==> config.mk <==
export PLATFORM = ihp-sg13g2
export DESIGN_NAME = ps2_host_tx
export DESIGN_NICKNAME = d
export VERILOG_FILES = /design/src/rtl/ps2_host_tx.sv
export SDC_FILE = /design/constraint.sdc
export NUM_CORES = 1
export LEC_CHECK = 0
export CAP_MARGIN = 20
export CORE_MARGIN = 35
export CORE_UTILIZATION = 35
export DETAILED_ROUTE_END_ITERATION = 16
export DONT_BUFFER_PORTS = 1
export SLEW_MARGIN = 20
export SYNTH_ARGS = -nofsm -noshare
export SYNTH_HDL_FRONTEND = slang
export SYNTH_SLANG_ARGS = --single-unit
==> constraint.sdc <==
create_clock -name csi_clk -period 3.6 [get_ports csi_clk]
set_input_delay 0.54 -clock csi_clk [delete_from_list [all_inputs] [get_ports csi_clk]]
set_output_delay 0.54 -clock csi_clk [all_outputs]
set_load 0.005 [all_outputs]
==> src/rtl/ps2_host_tx.sv <==
// PS/2 host-to-device command transmitter with an Avalon-MM data/status register pair.
// Drives the open-collector clock/data pads only through active-high pull-low enables.
module ps2_host_tx #(
    parameter int INHIBIT_CYCLES = 5000,
    parameter int TIMEOUT_CYCLES = 750000
) (
    input  logic       csi_clk,
    input  logic       csi_reset_n,
    input  logic       avs_s1_address,
    input  logic       avs_s1_read,
    output logic [7:0] avs_s1_readdata,
    input  logic       avs_s1_write,
    input  logic [7:0] avs_s1_writedata,
    output logic       ins_irq0_irq,
    input  logic       coe_kc_in,
    input  logic       coe_kd_in,
    output logic       coe_kc_oe,
    output logic       coe_kd_oe
);

    // state      | meaning
    // IDLE       | lines released, waiting for a data write
    // INHIBIT    | clock held low before the start bit
    // START      | clock and data both low for one cycle
    // SHIFT      | device clocks out data, parity, stop, ack
    // WAIT_IDLE  | waiting for device to release both lines
    typedef enum logic [2:0] {
        ST_IDLE, ST_INHIBIT, ST_START, ST_SHIFT, ST_WAIT_IDLE
    } state_t;

    localparam int CMAX = (TIMEOUT_CYCLES > INHIBIT_CYCLES) ? TIMEOUT_CYCLES : INHIBIT_CYCLES;
    localparam int CW   = $clog2(CMAX + 1);
    localparam logic [CW-1:0] INH_LOAD = CW'(INHIBIT_CYCLES - 1);
    localparam logic [CW-1:0] TO_LOAD  = CW'(TIMEOUT_CYCLES - 1);

    state_t          state_q, state_d;
    logic [CW-1:0]   cnt_q, cnt_d;
    logic [3:0]      bitn_q, bitn_d;
    logic [7:0]      tx_q, tx_d;
    logic            par_q, par_d;
    logic            kc_oe_q, kc_oe_d;
    logic            kd_oe_q, kd_oe_d;
    logic            done_q, done_d;
    logic            nack_q, nack_d;
    logic            tout_q, tout_d;
    logic            drop_q, drop_d;
    logic            irq_en_q, irq_en_d;
    logic [7:0]      rdata_q, rdata_d;
    logic [1:0]      kc_s_q, kd_s_q;
    logic            kc_prev_q;

    logic kc_sync, kd_sync, kfall, busy, wr_data, wr_ctrl;
    logic [7:0] status;

    assign kc_sync = kc_s_q[1];
    assign kd_sync = kd_s_q[1];
    assign kfall   = kc_prev_q & ~kc_sync;
    assign busy    = (state_q != ST_IDLE);
    assign wr_data = avs_s1_write & ~avs_s1_address;
    assign wr_ctrl = avs_s1_write &  avs_s1_address;
    assign status  = {irq_en_q, 2'b00, drop_q, tout_q, nack_q, done_q, busy};

    // Synchronizers reset to the released (high) line level so reset never fakes a kfall.
    always_ff @(posedge csi_clk or negedge csi_reset_n) begin
        if (!csi_reset_n) begin
            kc_s_q    <= 2'b11;
            kd_s_q    <= 2'b11;
            kc_prev_q <= 1'b1;
        end else begin
            kc_s_q    <= {kc_s_q[0], coe_kc_in};
            kd_s_q    <= {kd_s_q[0], coe_kd_in};
            kc_prev_q <= kc_sync;
        end
    end

    always_ff @(posedge csi_clk or negedge csi_reset_n) begin
        if (!csi_reset_n) begin
            state_q  <= ST_IDLE;
            cnt_q    <= '0;
            bitn_q   <= '0;
            tx_q     <= '0;
            par_q    <= 1'b0;
            kc_oe_q  <= 1'b0;
            kd_oe_q  <= 1'b0;
            done_q   <= 1'b0;
            nack_q   <= 1'b0;
            tout_q   <= 1'b0;
            drop_q   <= 1'b0;
            irq_en_q <= 1'b0;
            rdata_q  <= '0;
        end else begin
            state_q  <= state_d;
            cnt_q    <= cnt_d;
            bitn_q   <= bitn_d;
            tx_q     <= tx_d;
            par_q    <= par_d;
            kc_oe_q  <= kc_oe_d;
            kd_oe_q  <= kd_oe_d;
            done_q   <= done_d;
            nack_q   <= nack_d;
            tout_q   <= tout_d;
            drop_q   <= drop_d;
            irq_en_q <= irq_en_d;
            rdata_q  <= rdata_d;
        end
    end

    always_comb begin
        state_d  = state_q;
        cnt_d    = cnt_q;
        bitn_d   = bitn_q;
        tx_d     = tx_q;
        par_d    = par_q;
        kc_oe_d  = kc_oe_q;
        kd_oe_d  = kd_oe_q;
        done_d   = done_q;
        nack_d   = nack_q;
        tout_d   = tout_q;
        drop_d   = drop_q;
        irq_en_d = irq_en_q;
        rdata_d  = rdata_q;

        if (avs_s1_read)
            rdata_d = avs_s1_address ? status : tx_q;

        // W1C first so that any hardware set below takes priority in the same cycle.
        if (wr_ctrl) begin
            if (avs_s1_writedata[7]) irq_en_d = 1'b1;
            if (avs_s1_writedata[1]) done_d   = 1'b0;
            if (avs_s1_writedata[2]) nack_d   = 1'b0;
            if (avs_s1_writedata[3]) tout_d   = 1'b0;
            if (avs_s1_writedata[4]) drop_d   = 1'b0;
        end

        if (wr_data && busy)
            drop_d = 1'b1;

        case (state_q)
            ST_IDLE: begin
                if (wr_data) begin
                    tx_d    = avs_s1_writedata;
                    par_d   = ~^avs_s1_writedata;
                    done_d  = 1'b0;
                    nack_d  = 1'b0;
                    tout_d  = 1'b0;
                    kc_oe_d = 1'b1;
                    cnt_d   = INH_LOAD;
                    state_d = ST_INHIBIT;
                end
            end
            ST_INHIBIT: begin
                if (cnt_q == '0) begin
                    kd_oe_d = 1'b1;
                    state_d = ST_START;
                end else begin
                    cnt_d = cnt_q - 1'b1;
                end
            end
            ST_START: begin
                kc_oe_d = 1'b0;
                bitn_d  = '0;
                cnt_d   = TO_LOAD;
                state_d = ST_SHIFT;
            end
            ST_SHIFT: begin
                if (kfall) begin
                    cnt_d  = TO_LOAD;
                    bitn_d = bitn_q + 1'b1;
                    if (bitn_q < 4'd8) begin
                        kd_oe_d = ~tx_q[bitn_q[2:0]];
                    end else if (bitn_q == 4'd8) begin
                        kd_oe_d = ~par_q;
                    end else if (bitn_q == 4'd9) begin
                        kd_oe_d = 1'b0;
                    end else begin
                        nack_d  = kd_sync;
                        state_d = ST_WAIT_IDLE;
                    end
                end else if (cnt_q == '0) begin
                    kc_oe_d = 1'b0;
                    kd_oe_d = 1'b0;
                    tout_d  = 1'b1;
                    done_d  = 1'b1;
                    state_d = ST_IDLE;
                end else begin
                    cnt_d = cnt_q - 1'b1;
                end
            end
            ST_WAIT_IDLE: begin
                if (kc_sync && kd_sync) begin
                    done_d  = 1'b1;
                    state_d = ST_IDLE;
                end else if (cnt_q == '0) begin
                    kc_oe_d = 1'b0;
                    kd_oe_d = 1'b0;
                    tout_d  = 1'b1;
                    done_d  = 1'b1;
                    state_d = ST_IDLE;
                end else begin
                    cnt_d = cnt_q - 1'b1;
                end
            end
            default: state_d = ST_IDLE;
        endcase
    end

    assign avs_s1_readdata = rdata_q;
    assign ins_irq0_irq    = done_q & irq_en_q;
    assign coe_kc_oe       = kc_oe_q;
    assign coe_kd_oe       = kd_oe_q;

endmodule

==> key figures, run 1 <==
Die
  – Die area: 0.0377 mm²
  – Tapcell count: 0
  – Die Y: 194 µm
  – Die width: 194 µm
  – Core area: 0.0150 mm²
  – FP Rows: 32
  – Initial Utilization: 36.0%
  – Ports: 26

Placed design
  – Port bufs: 0
  – Final GP Congestion: 0.523
  – Final HPWL DP: 6.92 mm

Worst setup path
  – CP endpoint kind: register
  – Worst path max stage delay: 0.29 ns
  – Reg2reg setup slack: 1.95 ns
  – CP Launch Type: register
  – FF-to-FF Start: cnt_q[8]$_DFFE_PN0P_
  – Worst Path Arrival: 1.76 ns
  – Critical path, cell by cell: nor4_1 -> and4_1 -> buf_1 -> a21oi_1 -> buf_1 -> nand4_1 -> nand4_1
  – CP Max Fanout: 7
  – Reg2reg path depth: 7
  – CP Class: register to register
  – Reg-to-Reg End: cnt_q[7]$_DFFE_PN0P_
  – Crit path buffers/inverters: 2
  – Slowest CP cell: and4_1
  – Worst EP required: 3.70 ns
  – Critical path's top delay family: simple AND/OR/NAND/NOR gates

Pwr
  – Tot Pwr: 1.08 mW
  – PD cells: 200 mW/mm²
  – Leak Pwr: 618 nW
  – Peak VDD IR: 1540 µV

Global routing
  – Largest net degree at the start of global routing: 57
  – Overall Global Routing Usage: 3.39%
  – Initial antenna violation count: 0
  – First-pass GRT wire length: 14.7 mm
  – Vias in the first global route: 2297
  – Total grt overflow: 0

Clocking
  – Num CTS Buffers: 9
  – Worst-Skew Late Latency: 0.24 ns
  – Clock Tree Root: buf_4
  – Clock buffer depth: 2
  – Hold_buf cts: 0
  – Post-CTS Setup Bufs: 0
  – PostCTS Resize Cnt: 0
  – H-tree level count: 3
  – CTS sink count: 56
  – Worst-path clk slew: 0.05 ns
  – CTS tree: done

STA
  – Endpoints failing hold: 0
  – Slew @ Worst Pin: 0.458 ns
  – RSZ-0062 raised after global routing: false
  – Layout Skew: 0.00350 ns
  – Fin. max-slew vios: 0
  – Fmax: 606 MHz
  – Setup TNS: 0 ns
  – Final setup fails: 0
  – Clock period minus worst slack: 1.65 ns
  – Max-fanout violation count: 0
  – Worst slew margin: 81.7%
  – Final period util: 45.8%

Yosys
  – Syn Area/Cell: 17.0 µm²
  – Synth top area share: 50.8%
  – Post-synthesis instance area: 0.00540 mm²
  – Gate count of the mapped netlist: 318
  – Number of distinct library cells after synthesis: 33
  – Synth area leaders: dfrbpq_1 51%, a21oi_1 6.1%, o21ai_1 5.7%, mux2_1 4.7%, nor2_1 3.1%
  – Top cell type by total area after synthesis: dfrbpq_1
  – Yosys warnings: 1
  – Synthesized netlist net count: 333
  – Post-synthesis sequential area ratio: 50.8%
  – Synthesis-stage register bit count: 56

Routing
  – Post-route ant nets: 0
  – # DRC: 0
  – Drt total wl: 9.28 mm
  – Via count: 2231
  – DRT Pass-1 Iters: 4
  – WL/cell: 28.9 µm
  – Vias per cell: 6.95
  – Initial DRC Count: 141

Hold path
  – Hold Crit Depth: 0
  – Hold Crit Start: kc_s_q[0]$_DFF_PN1_
  – Hold Crit Endpoint: kc_s_q[1]$_DFF_PN1_
  – Worst hold path class: register to register

Final layout
  – Area of the multi-input gates: 0.00241 mm²
  – Nets: 338
  – Share of cells above drive strength 1: 3.74%
  – Register area: 0.00274 mm²
  – Area grow syn2layout: 0.672%
  – Filler instances: 940
  – ANT cells: 0

Job
  – Max_cap viols: 0

Status
  – Status: completed
## power breakdown
| group | internal (mW) | switching [mW] | total [mW] |
|---|---|---|---|
| sequential | 0.836 | 0.00736 | 0.844 |
| combinational | 0.0141 | 0.0104 | 0.0245 |
| clock | 0.0922 | 0.124 | 0.216 |
## how the worst max path moves through the flow
stage	slack, ns	cells past startpoint	from	endpoint
global placement	2.00	5	avs_s1_address	cnt_q[17]$_DFFE_PN0P_
finish	1.95	7	cnt_q[8]$_DFFE_PN0P_	cnt_q[7]$_DFFE_PN0P_
global route	1.78	7	cnt_q[8]$_DFFE_PN0P_	cnt_q[7]$_DFFE_PN0P_
CTS	1.97	7	cnt_q[8]$_DFFE_PN0P_	cnt_q[7]$_DFFE_PN0P_
floorplan	2.19	5	avs_s1_address	cnt_q[17]$_DFFE_PN0P_
detailed placement	1.94	5	avs_s1_address	cnt_q[17]$_DFFE_PN0P_
## worst reg2reg max path, stage delays in order, from the launching register on
cell and delay, ns:
dfrbpq_1 0.21, nor4_1 0.26, and4_1 0.29, buf_1 0.16, a21oi_1 0.20, buf_1 0.19, nand4_1 0.09, nand4_1 0.12
## logic make-up (layout without fill, tap and decap cells)
group	after synthesis	after routing	share of synthesized area (%)
buffers and inverters	30	33	4.54
AOI/OAI and AO/OA	85	85	15.2
xor gates and xnor gates	11	11	2.96
muxes	16	16	6.12
and+or+nand+nor	120	120	20.4
DFF	56	56	50.8
## cell type report
type                    instances  area share [%]
repair buffers                 11            1.47
flip-flops and latches         56            50.5
multi-input cells             232            44.3
inverters                      13            1.30
clock buffers                   9            2.40
## layer usage
layer   wire, µm  track usage, %
Metal5         0               0
Metal4       124               0
Metal2      4580            7.85
Metal3      4580            5.89
## cells in the mapped netlist
master and n:
dfrbpq_1 56, a21oi_1 36, o21ai_1 34, nor2_1 23, nand2_1 17, nand3_1 15, mux2_1 14, inv_1 13
buf_1 12, nor2b_1 11, nor3_1 10, nand2b_1 8, nand4_1 8, a21o_1 6, a22oi_1 6, xnor2_1 6
and2_1 5, nand3b_1 5, or2_1 5, xor2_1 5, nor4_1 4, a221oi_1 3, buf_2 3, and3_1 2
mux4_1 2, or4_1 2, and2_2 1, and4_1 1, buf_16 1, buf_4 1, nor2_2 1, nor4_2 1
or3_1 1
## per-stage QoR
step / hold WS [ns] / instances / cell area [µm²] / util (%) / worst slack (ns)
finish: 0.196 / 321 / 5430 / 36.3 / 1.95
global route: 0.210 / 321 / 5430 / 36.3 / 1.78
CTS: 0.200 / 321 / 5430 / 36.3 / 1.97
detailed placement: 0.184 / 312 / 5300 / 35.4 / 1.94
global placement: 0.186 / 312 / 5300 / 35.4 / 2.00
floorplan: 0.184 / 318 / 5400 / - / 2.19
## cell usage in the layout, fill, tap and decap left out, types with 2 or more instances in the layout
| master | instances |
|---|---|
| buf_1 | 11 |
| a21oi_1 | 36 |
| a22oi_1 | 6 |
| or4_1 | 2 |
| nand2b_1 | 8 |
| and2_1 | 5 |
| nor3_1 | 10 |
| nor2b_1 | 11 |
| nor4_1 | 4 |
| buf_4 | 9 |
| nand4_1 | 8 |
| o21ai_1 | 34 |
| xor2_1 | 5 |
| mux4_1 | 2 |
| nand3b_1 | 5 |
| nor2_1 | 23 |
| inv_1 | 13 |
| and3_1 | 2 |
| xnor2_1 | 6 |
| mux2_1 | 14 |
| a221oi_1 | 3 |
| or2_1 | 5 |
| dfrbpq_1 | 56 |
| a21o_1 | 6 |
| nand2_1 | 17 |
| nand3_1 | 15 |
## state kept, by name, indices dropped and copies added, names as in the netlist
signal           count
bitn_q               4
coe_kd_oe            1
avs_s1_readdata      8
par_q                1
coe_kc_oe            1
cnt_q               20
state_q              3
kc_prev_q            1
irq_en_q             1
drop_q               1
nack_q               1
done_q               1
kd_s_q               2
kc_s_q               2
tout_q               1
tx_q                 8
Note: power is estimated with default switching activity, not from simulation.
==> run 2, diff against run 1 <==
--- a/config.mk
+++ b/config.mk
@@ -5,6 +5,7 @@
 export SDC_FILE = /design/constraint.sdc
 export NUM_CORES = 1
 export LEC_CHECK = 0
+export ABC_AREA = 1
 export CAP_MARGIN = 20
 export CORE_MARGIN = 35
 export CORE_UTILIZATION = 35
==> constraint.sdc (replaced) <==
create_clock -name csi_clk -period 1.4 [get_ports csi_clk]
set_input_delay 0.21 -clock csi_clk [delete_from_list [all_inputs] [get_ports csi_clk]]
set_output_delay 0.21 -clock csi_clk [all_outputs]
set_load 0.005 [all_outputs]
==> run 2 against run 1 <==
Clock skew about the same. Non-clock buffer count increased by 14. Register-to-register slack worse by 1.8 ns. First-iteration DRC count is 59% lower. Via count rose by 7.6%. Critical path depth increased by 3. Design area grew 3.6%. Area after synthesis down 1.0%. Combinational power increased to 58 times the previous value. Critical path type unchanged. Critical endpoint is now state_q[1]$_DFFE_PN0P_.
==> key figures, run 2 <==
Yosys
  – Syn Area/Cell: 14.5 µm²
  – Yosys warnings: 1
  – Commonest register cell after synthesis: dfrbpq_1
  – Post-synthesis sequential area ratio: 51.4%
  – Synthesized netlist net count: 383
  – Number of distinct library cells after synthesis: 24
  – Synth top area share: 51.4%
  – Synthesis-stage register bit count: 56
  – Top cell type by total area after synthesis: dfrbpq_1
  – Gate count of the mapped netlist: 368
  – Synth top cells by count: 64 x nand2_1, 56 x dfrbpq_1, 56 x inv_1
  – Synth area leaders: dfrbpq_1 51%, nand2_1 8.7%, inv_1 5.7%, a21oi_1 5.4%, o21ai_1 5.4%
  – Most common cell in the netlist: nand2_1
  – Post-synthesis instance area: 0.00534 mm²

Global routing
  – Initial antenna violation count: 0
  – Vias in the first global route: 2441
  – First-pass GRT wire length: 14.8 mm
  – Largest net degree at the start of global routing: 57
  – Overall Global Routing Usage: 3.47%
  – Total grt overflow: 0

Routing
  – WL/cell: 23.7 µm
  – # DRC: 0
  – Initial DRC Count: 58
  – Via count: 2400
  – Post-route ant nets: 0
  – Drt total wl: 9.33 mm
  – Vias per cell: 6.09
  – DRT Pass-1 Iters: 4

Placed design
  – DP Area: 0.00541 mm²
  – Port bufs: 0
  – Final HPWL DP: 7.17 mm
  – Final GP Congestion: 0.488
  – Placed cells: 379

Final layout
  – Fin area: 0.00563 mm²
  – Filler instances: 923
  – Commonest non-fill, non-tap cell in the layout: nand2_1
  – Core Util, Final: 38.9%
  – Area grow syn2layout: 5.37%
  – Max reg flops: 20
  – Largest Register: cnt_q
  – Nets: 411
  – Non-Filler Instances: 394
  – Share of cells above drive strength 1: 6.35%
  – ANT cells: 0
  – Most frequent cells in the layout: 63 x nand2_1, 56 x dfrbpq_1, 55 x inv_1, 33 x nor2_1

Pwr
  – Sw frac: 28.0%
  – Sw Pwr: 1.43 mW
  – PD cells: 905 mW/mm²
  – Leak Pwr: 570 nW
  – Int Pwr: 3.67 mW
  – Tot Pwr: 5.09 mW
  – Peak VDD IR: 8220 µV
  – Clock share of power: 11.0%
  – Combinational power share: 27.9%
  – Seq pwr share: 61.2%

Worst setup path
  – CP Launch Type: register
  – Worst Path Arrival: 1.40 ns
  – CP Max Fanout: 7
  – Worst EP required: 1.51 ns
  – CP Class: register to register
  – CP endpoint kind: register

STA
  – Worst slew margin: 89.0%
  – Fin. max-slew vios: 0
  – Endpoints failing hold: 0
  – Setup TNS: 0 ns
  – Final setup fails: 0
  – Final period util: 91.6%
  – Fmax: 780 MHz
  – Layout Skew: 0.00376 ns
  – Slew @ Worst Pin: 0.276 ns
  – Clock period minus worst slack: 1.28 ns
  – Max-fanout violation count: 0

Die
  – Tapcell count: 0
  – Die area: 0.0375 mm²
  – Die width: 194 µm
  – FP Rows: 31
  – Die Y: 194 µm
  – Initial Utilization: 37.0%
  – Core area: 0.0145 mm²
  – Ports: 26

Clocking
  – Worst-Skew Late Latency: 0.23 ns
  – Clock buffer depth: 2
  – Worst-path clk slew: 0.05 ns
  – CTS tree: done
  – H-tree level count: 3
  – Num CTS Buffers: 9
  – CTS sink count: 56
  – Clock Tree Root: buf_4

Job
  – Max_cap viols: 0

Status
  – Status: completed

Hold path
  – Worst hold path class: input port to register
run 2: final timing paths:
check / from / to / slack [ns] / cells after the start
worst max register to register: cnt_q[0]$_DFFE_PN0P_ / state_q[1]$_DFFE_PN0P_ / 0.12 / 10
max in group asynchronous: csi_reset_n / cnt_q[17]$_DFFE_PN0P_ / 1.28 / 0
min in group asynchronous: csi_reset_n / state_q[1]$_DFFE_PN0P_ / 0.09 / 0
worst max-delay path: cnt_q[0]$_DFFE_PN0P_ / state_q[1]$_DFFE_PN0P_ / 0.12 / 10
worst min register to register: kd_s_q[0]$_DFF_PN1_ / kd_s_q[1]$_DFF_PN1_ / 0.20 / 0
worst min-delay path: avs_s1_read / avs_s1_readdata[5]$_DFFE_PN0P_ / 0.05 / 1
run 2: per-stage QoR:
step	setup slack (ns)	hold slack, ns
global route	-0.00878	0.0293
detailed placement	0.0497	0.184
floorplan	0.180	0.184
finish	0.117	0.0488
CTS	0.0488	0.00458
global placement	0.110	0.184
run 2: layout make-up:
cell class              instances  area [µm²]  share of cell area (%)
repair buffers                 25         207                    3.68
clock buffers                   9         131                    2.32
flip-flops and latches         56        2740                    48.7
multi-input cells             248        2240                    39.8
inverters                      56         307                    5.45
run 2: timing repair:
| item | CTS | global route |
|---|---|---|
| setup endpoints to repair | 0 | 25 |
| hold buffers | 0 | 2 |
| endpoints found under the hold margin | 0 | 2 |
| setup buffers | 0 | 4 |
| gates resized for setup | 0 | 8 |
run 2: layer usage:
layer,up-vias,track usage [%],routed length (µm)
Metal5,-,0,0
Metal4,0,0,167
Metal3,37,5.54,4330
Metal2,1076,8.65,4830
Metal1,1287,-,-
run 2: logic make-up after synthesis:
group | count (synthesis) | share of synthesized area, %
XOR/XNOR | 13 | 3.53
flip-flops | 56 | 51.4
buffers and inverters | 64 | 6.93
AO/OA/AOI/OAI | 74 | 13.0
multiplexers | 4 | 1.36
AND/OR/NAND/NOR | 157 | 23.8
run 2: critical path, stage by stage (launching register included):
cell and delay, ns:
dfrbpq_1 0.20, nor2_2 0.11, nand2_2 0.08, nor3_2 0.18
buf_1 0.11, nand4_1 0.08, buf_2 0.14, nand2_1 0.05
nand2_1 0.09, nand2b_1 0.10, nand2_1 0.04
run 2: power groups by stage:
stage          Clock, mW  Sequential [mW]  Combinational (mW)
5_1_grt            0.635             3.16                1.63
3_3_place_gp           0             3.14                1.35
2_1_floorplan          0             3.05                1.09
3_5_place_dp           0             3.15                1.39
6_report           0.558             3.11                1.42
4_1_cts            0.581             3.12                1.40
==> run 3, diff against run 2 <==
--- a/config.mk
+++ b/config.mk
@@ -8,9 +8,11 @@
 export ABC_AREA = 1
 export CAP_MARGIN = 20
 export CORE_MARGIN = 35
-export CORE_UTILIZATION = 35
+export CORE_UTILIZATION = 37
+export CTS_BUF_LIST = sg13g2_buf_4
 export DETAILED_ROUTE_END_ITERATION = 16
 export DONT_BUFFER_PORTS = 1
+export SKIP_CTS_REPAIR_TIMING = 1
 export SLEW_MARGIN = 20
 export SYNTH_ARGS = -nofsm -noshare
 export SYNTH_HDL_FRONTEND = slang
==> run 3 against run 2 <==
Via count fell by 1.4%. Cell count is 1.0% lower. Sequential power barely moved. Clock-buffer cell count unchanged. Die area decreased by 3.5%. Global-route usage hardly changed. Clock power grew 2%. Critical path depth down 4. Sequential cell count unchanged. Register-to-register slack barely moved.
==> key figures, run 3 (synthesis results as in run 2) <==
STA
  – Slew @ Worst Pin: 0.281 ns
  – Max-fanout violation count: 0
  – Layout Skew: 0.00573 ns
  – Setup TNS: 0 ns
  – Fin. max-slew vios: 0
  – Endpoints failing hold: 0
  – Min setup slack post-route: 0.127 ns
  – Worst slew margin: 88.8%
  – Clock period minus worst slack: 1.27 ns
  – Final setup fails: 0
  – Final period util: 90.9%
  – RSZ-0062 raised after global routing: false
  – Fmax: 786 MHz

Clocking
  – Num CTS Buffers: 9
  – Worst-Skew Late Latency: 0.24 ns
  – CTS tree: done
  – H-tree level count: 3
  – Clock Tree Root: buf_4
  – Clock buffer depth: 2
  – CTS sink count: 56
  – Worst-path clk slew: 0.05 ns

Placed design
  – Final GP Congestion: 0.463
  – Final HPWL DP: 7.08 mm
  – DP Area: 0.00542 mm²
  – Pre-CTS setup slack: 0.0902 ns
  – Port bufs: 0
  – Placed cells: 379

Routing
  – Vias per cell: 6.07
  – DRT Pass-1 Iters: 4
  – Post-route ant nets: 0
  – Initial DRC Count: 109
  – WL/cell: 23.5 µm
  – Drt total wl: 9.16 mm
  – # DRC: 0
  – Via count: 2366

Pwr
  – Sw frac: 27.7%
  – Leak Pwr: 550 nW
  – PD cells: 906 mW/mm²
  – Peak VDD IR: 10400 µV
  – Combinational power share: 27.5%
  – Int Pwr: 3.66 mW
  – Clock share of power: 11.3%
  – Sw Pwr: 1.40 mW
  – Seq pwr share: 61.2%
  – Tot Pwr: 5.06 mW

Die
  – Initial Utilization: 38.0%
  – Die area: 0.0362 mm²
  – Ports: 26
  – Core area: 0.0141 mm²
  – Tapcell count: 0
  – Die width: 190 µm
  – Die Y: 190 µm
  – FP Rows: 31

Final layout
  – Most frequent cells in the layout: 64 x nand2_1, 56 x inv_1, 56 x dfrbpq_1, 35 x nor2_1
  – Largest Register: cnt_q
  – Max reg flops: 20
  – Commonest non-fill, non-tap cell in the layout: nand2_1
  – Nets: 407
  – Non-Filler Instances: 390
  – Share of cells above drive strength 1: 4.87%
  – Area grow syn2layout: 4.52%
  – ANT cells: 0
  – Fin area: 0.00558 mm²

Global routing
  – First-pass GRT wire length: 14.9 mm
  – Largest net degree at the start of global routing: 57
  – Total grt overflow: 0
  – Initial antenna violation count: 0
  – Vias in the first global route: 2443
  – Overall Global Routing Usage: 3.50%

Worst setup path
  – CP endpoint kind: register
  – Crit path buffers/inverters: 1
  – CP Max Fanout: 7
  – Critical path's top delay family: simple AND/OR/NAND/NOR gates
  – CP Launch Type: register
  – CP Class: register to register
  – Slowest CP cell: nor4_1
  – Worst Path Arrival: 1.39 ns
  – Worst path max stage delay: 0.29 ns
  – Worst EP required: 1.52 ns
  – Critical path, cell by cell: nor4_1 -> nand4_1 -> buf_1 -> and2_1 -> o21ai_1 -> o21ai_1
  – Critical Path Most Common Cell: o21ai_1

Status
  – Status: completed

Job
  – Max_cap viols: 0

Hold path
  – Worst hold path class: input port to register
run 3: cell count changes in the layout (fill, tap and decap cells not counted):
cell	previous run	this run
and2_1	2	3
and2_2	1	0
buf_1	19	16
buf_2	4	3
inv_1	55	56
inv_2	1	0
nand2_1	63	64
nand2_2	3	2
nor2_1	33	35
nor2_2	5	3
run 3: worst reg2reg max path, delay by kind of cell, from the launching register on:
| family | cells | stage delay [ns] |
|---|---|---|
| flip-flops | 1 | 0.23 |
| buffers and inverters | 1 | 0.18 |
| AO/OA/AOI/OAI | 2 | 0.13 |
| AND/OR/NAND/NOR | 3 | 0.62 |
run 3: per-layer routing:
| metal | GRT usage [%] | wire [µm] | part of all wire, % |
|---|---|---|---|
| Metal2 | 8.99 | 4830 | 53 |
| Metal3 | 5.40 | 3980 | 43 |
| Metal4 | 0 | 359 | 3.9 |
| Metal5 | 0 | 0 | 0 |
run 3: path summary, 6_finish.rpt:
kind,start,end,slack (ns),depth (start not counted)
worst max-delay path,cnt_q[16]$_DFFE_PN0P_,cnt_q[4]$_DFFE_PN0P_,0.13,6
worst min-delay path,avs_s1_read,avs_s1_readdata[5]$_DFFE_PN0P_,0.05,1
worst max register to register,cnt_q[16]$_DFFE_PN0P_,cnt_q[4]$_DFFE_PN0P_,0.13,6
worst min register to register,kc_s_q[0]$_DFF_PN1_,kc_s_q[1]$_DFF_PN1_,0.20,0
max in group asynchronous,csi_reset_n,kc_s_q[0]$_DFF_PN1_,1.29,0
min in group asynchronous,csi_reset_n,cnt_q[14]$_DFFE_PN0P_,0.08,0
run 3: cell type report:
cell class | instances | area [µm²]
Fill cell | 886 | 8480
Inverter | 56 | 305
Multi-Input combinational cell | 248 | 2230
Sequential cell | 56 | 2740
Clock buffer | 9 | 131
Timing Repair Buffer | 21 | 176
run 3: power by group through the flow:
| stage | Combinational (mW) | Clock [mW] | Sequential (mW) |
|---|---|---|---|
| 3_5_place_dp | 1.39 | 0 | 3.14 |
| 4_1_cts | 1.40 | 0.592 | 3.11 |
| 2_1_floorplan | 1.09 | 0 | 3.05 |
| 3_3_place_gp | 1.37 | 0 | 3.13 |
| 6_report | 1.39 | 0.571 | 3.09 |
| 5_1_grt | 1.62 | 0.640 | 3.15 |
run 3: metrics by stage:
stage          hold WS [ns]  util (%)
2_1_floorplan         0.184         -
3_3_place_gp          0.184      38.5
3_5_place_dp          0.185      38.5
4_1_cts             0.00811      39.5
5_1_grt              0.0250      39.7
6_report             0.0486      39.7
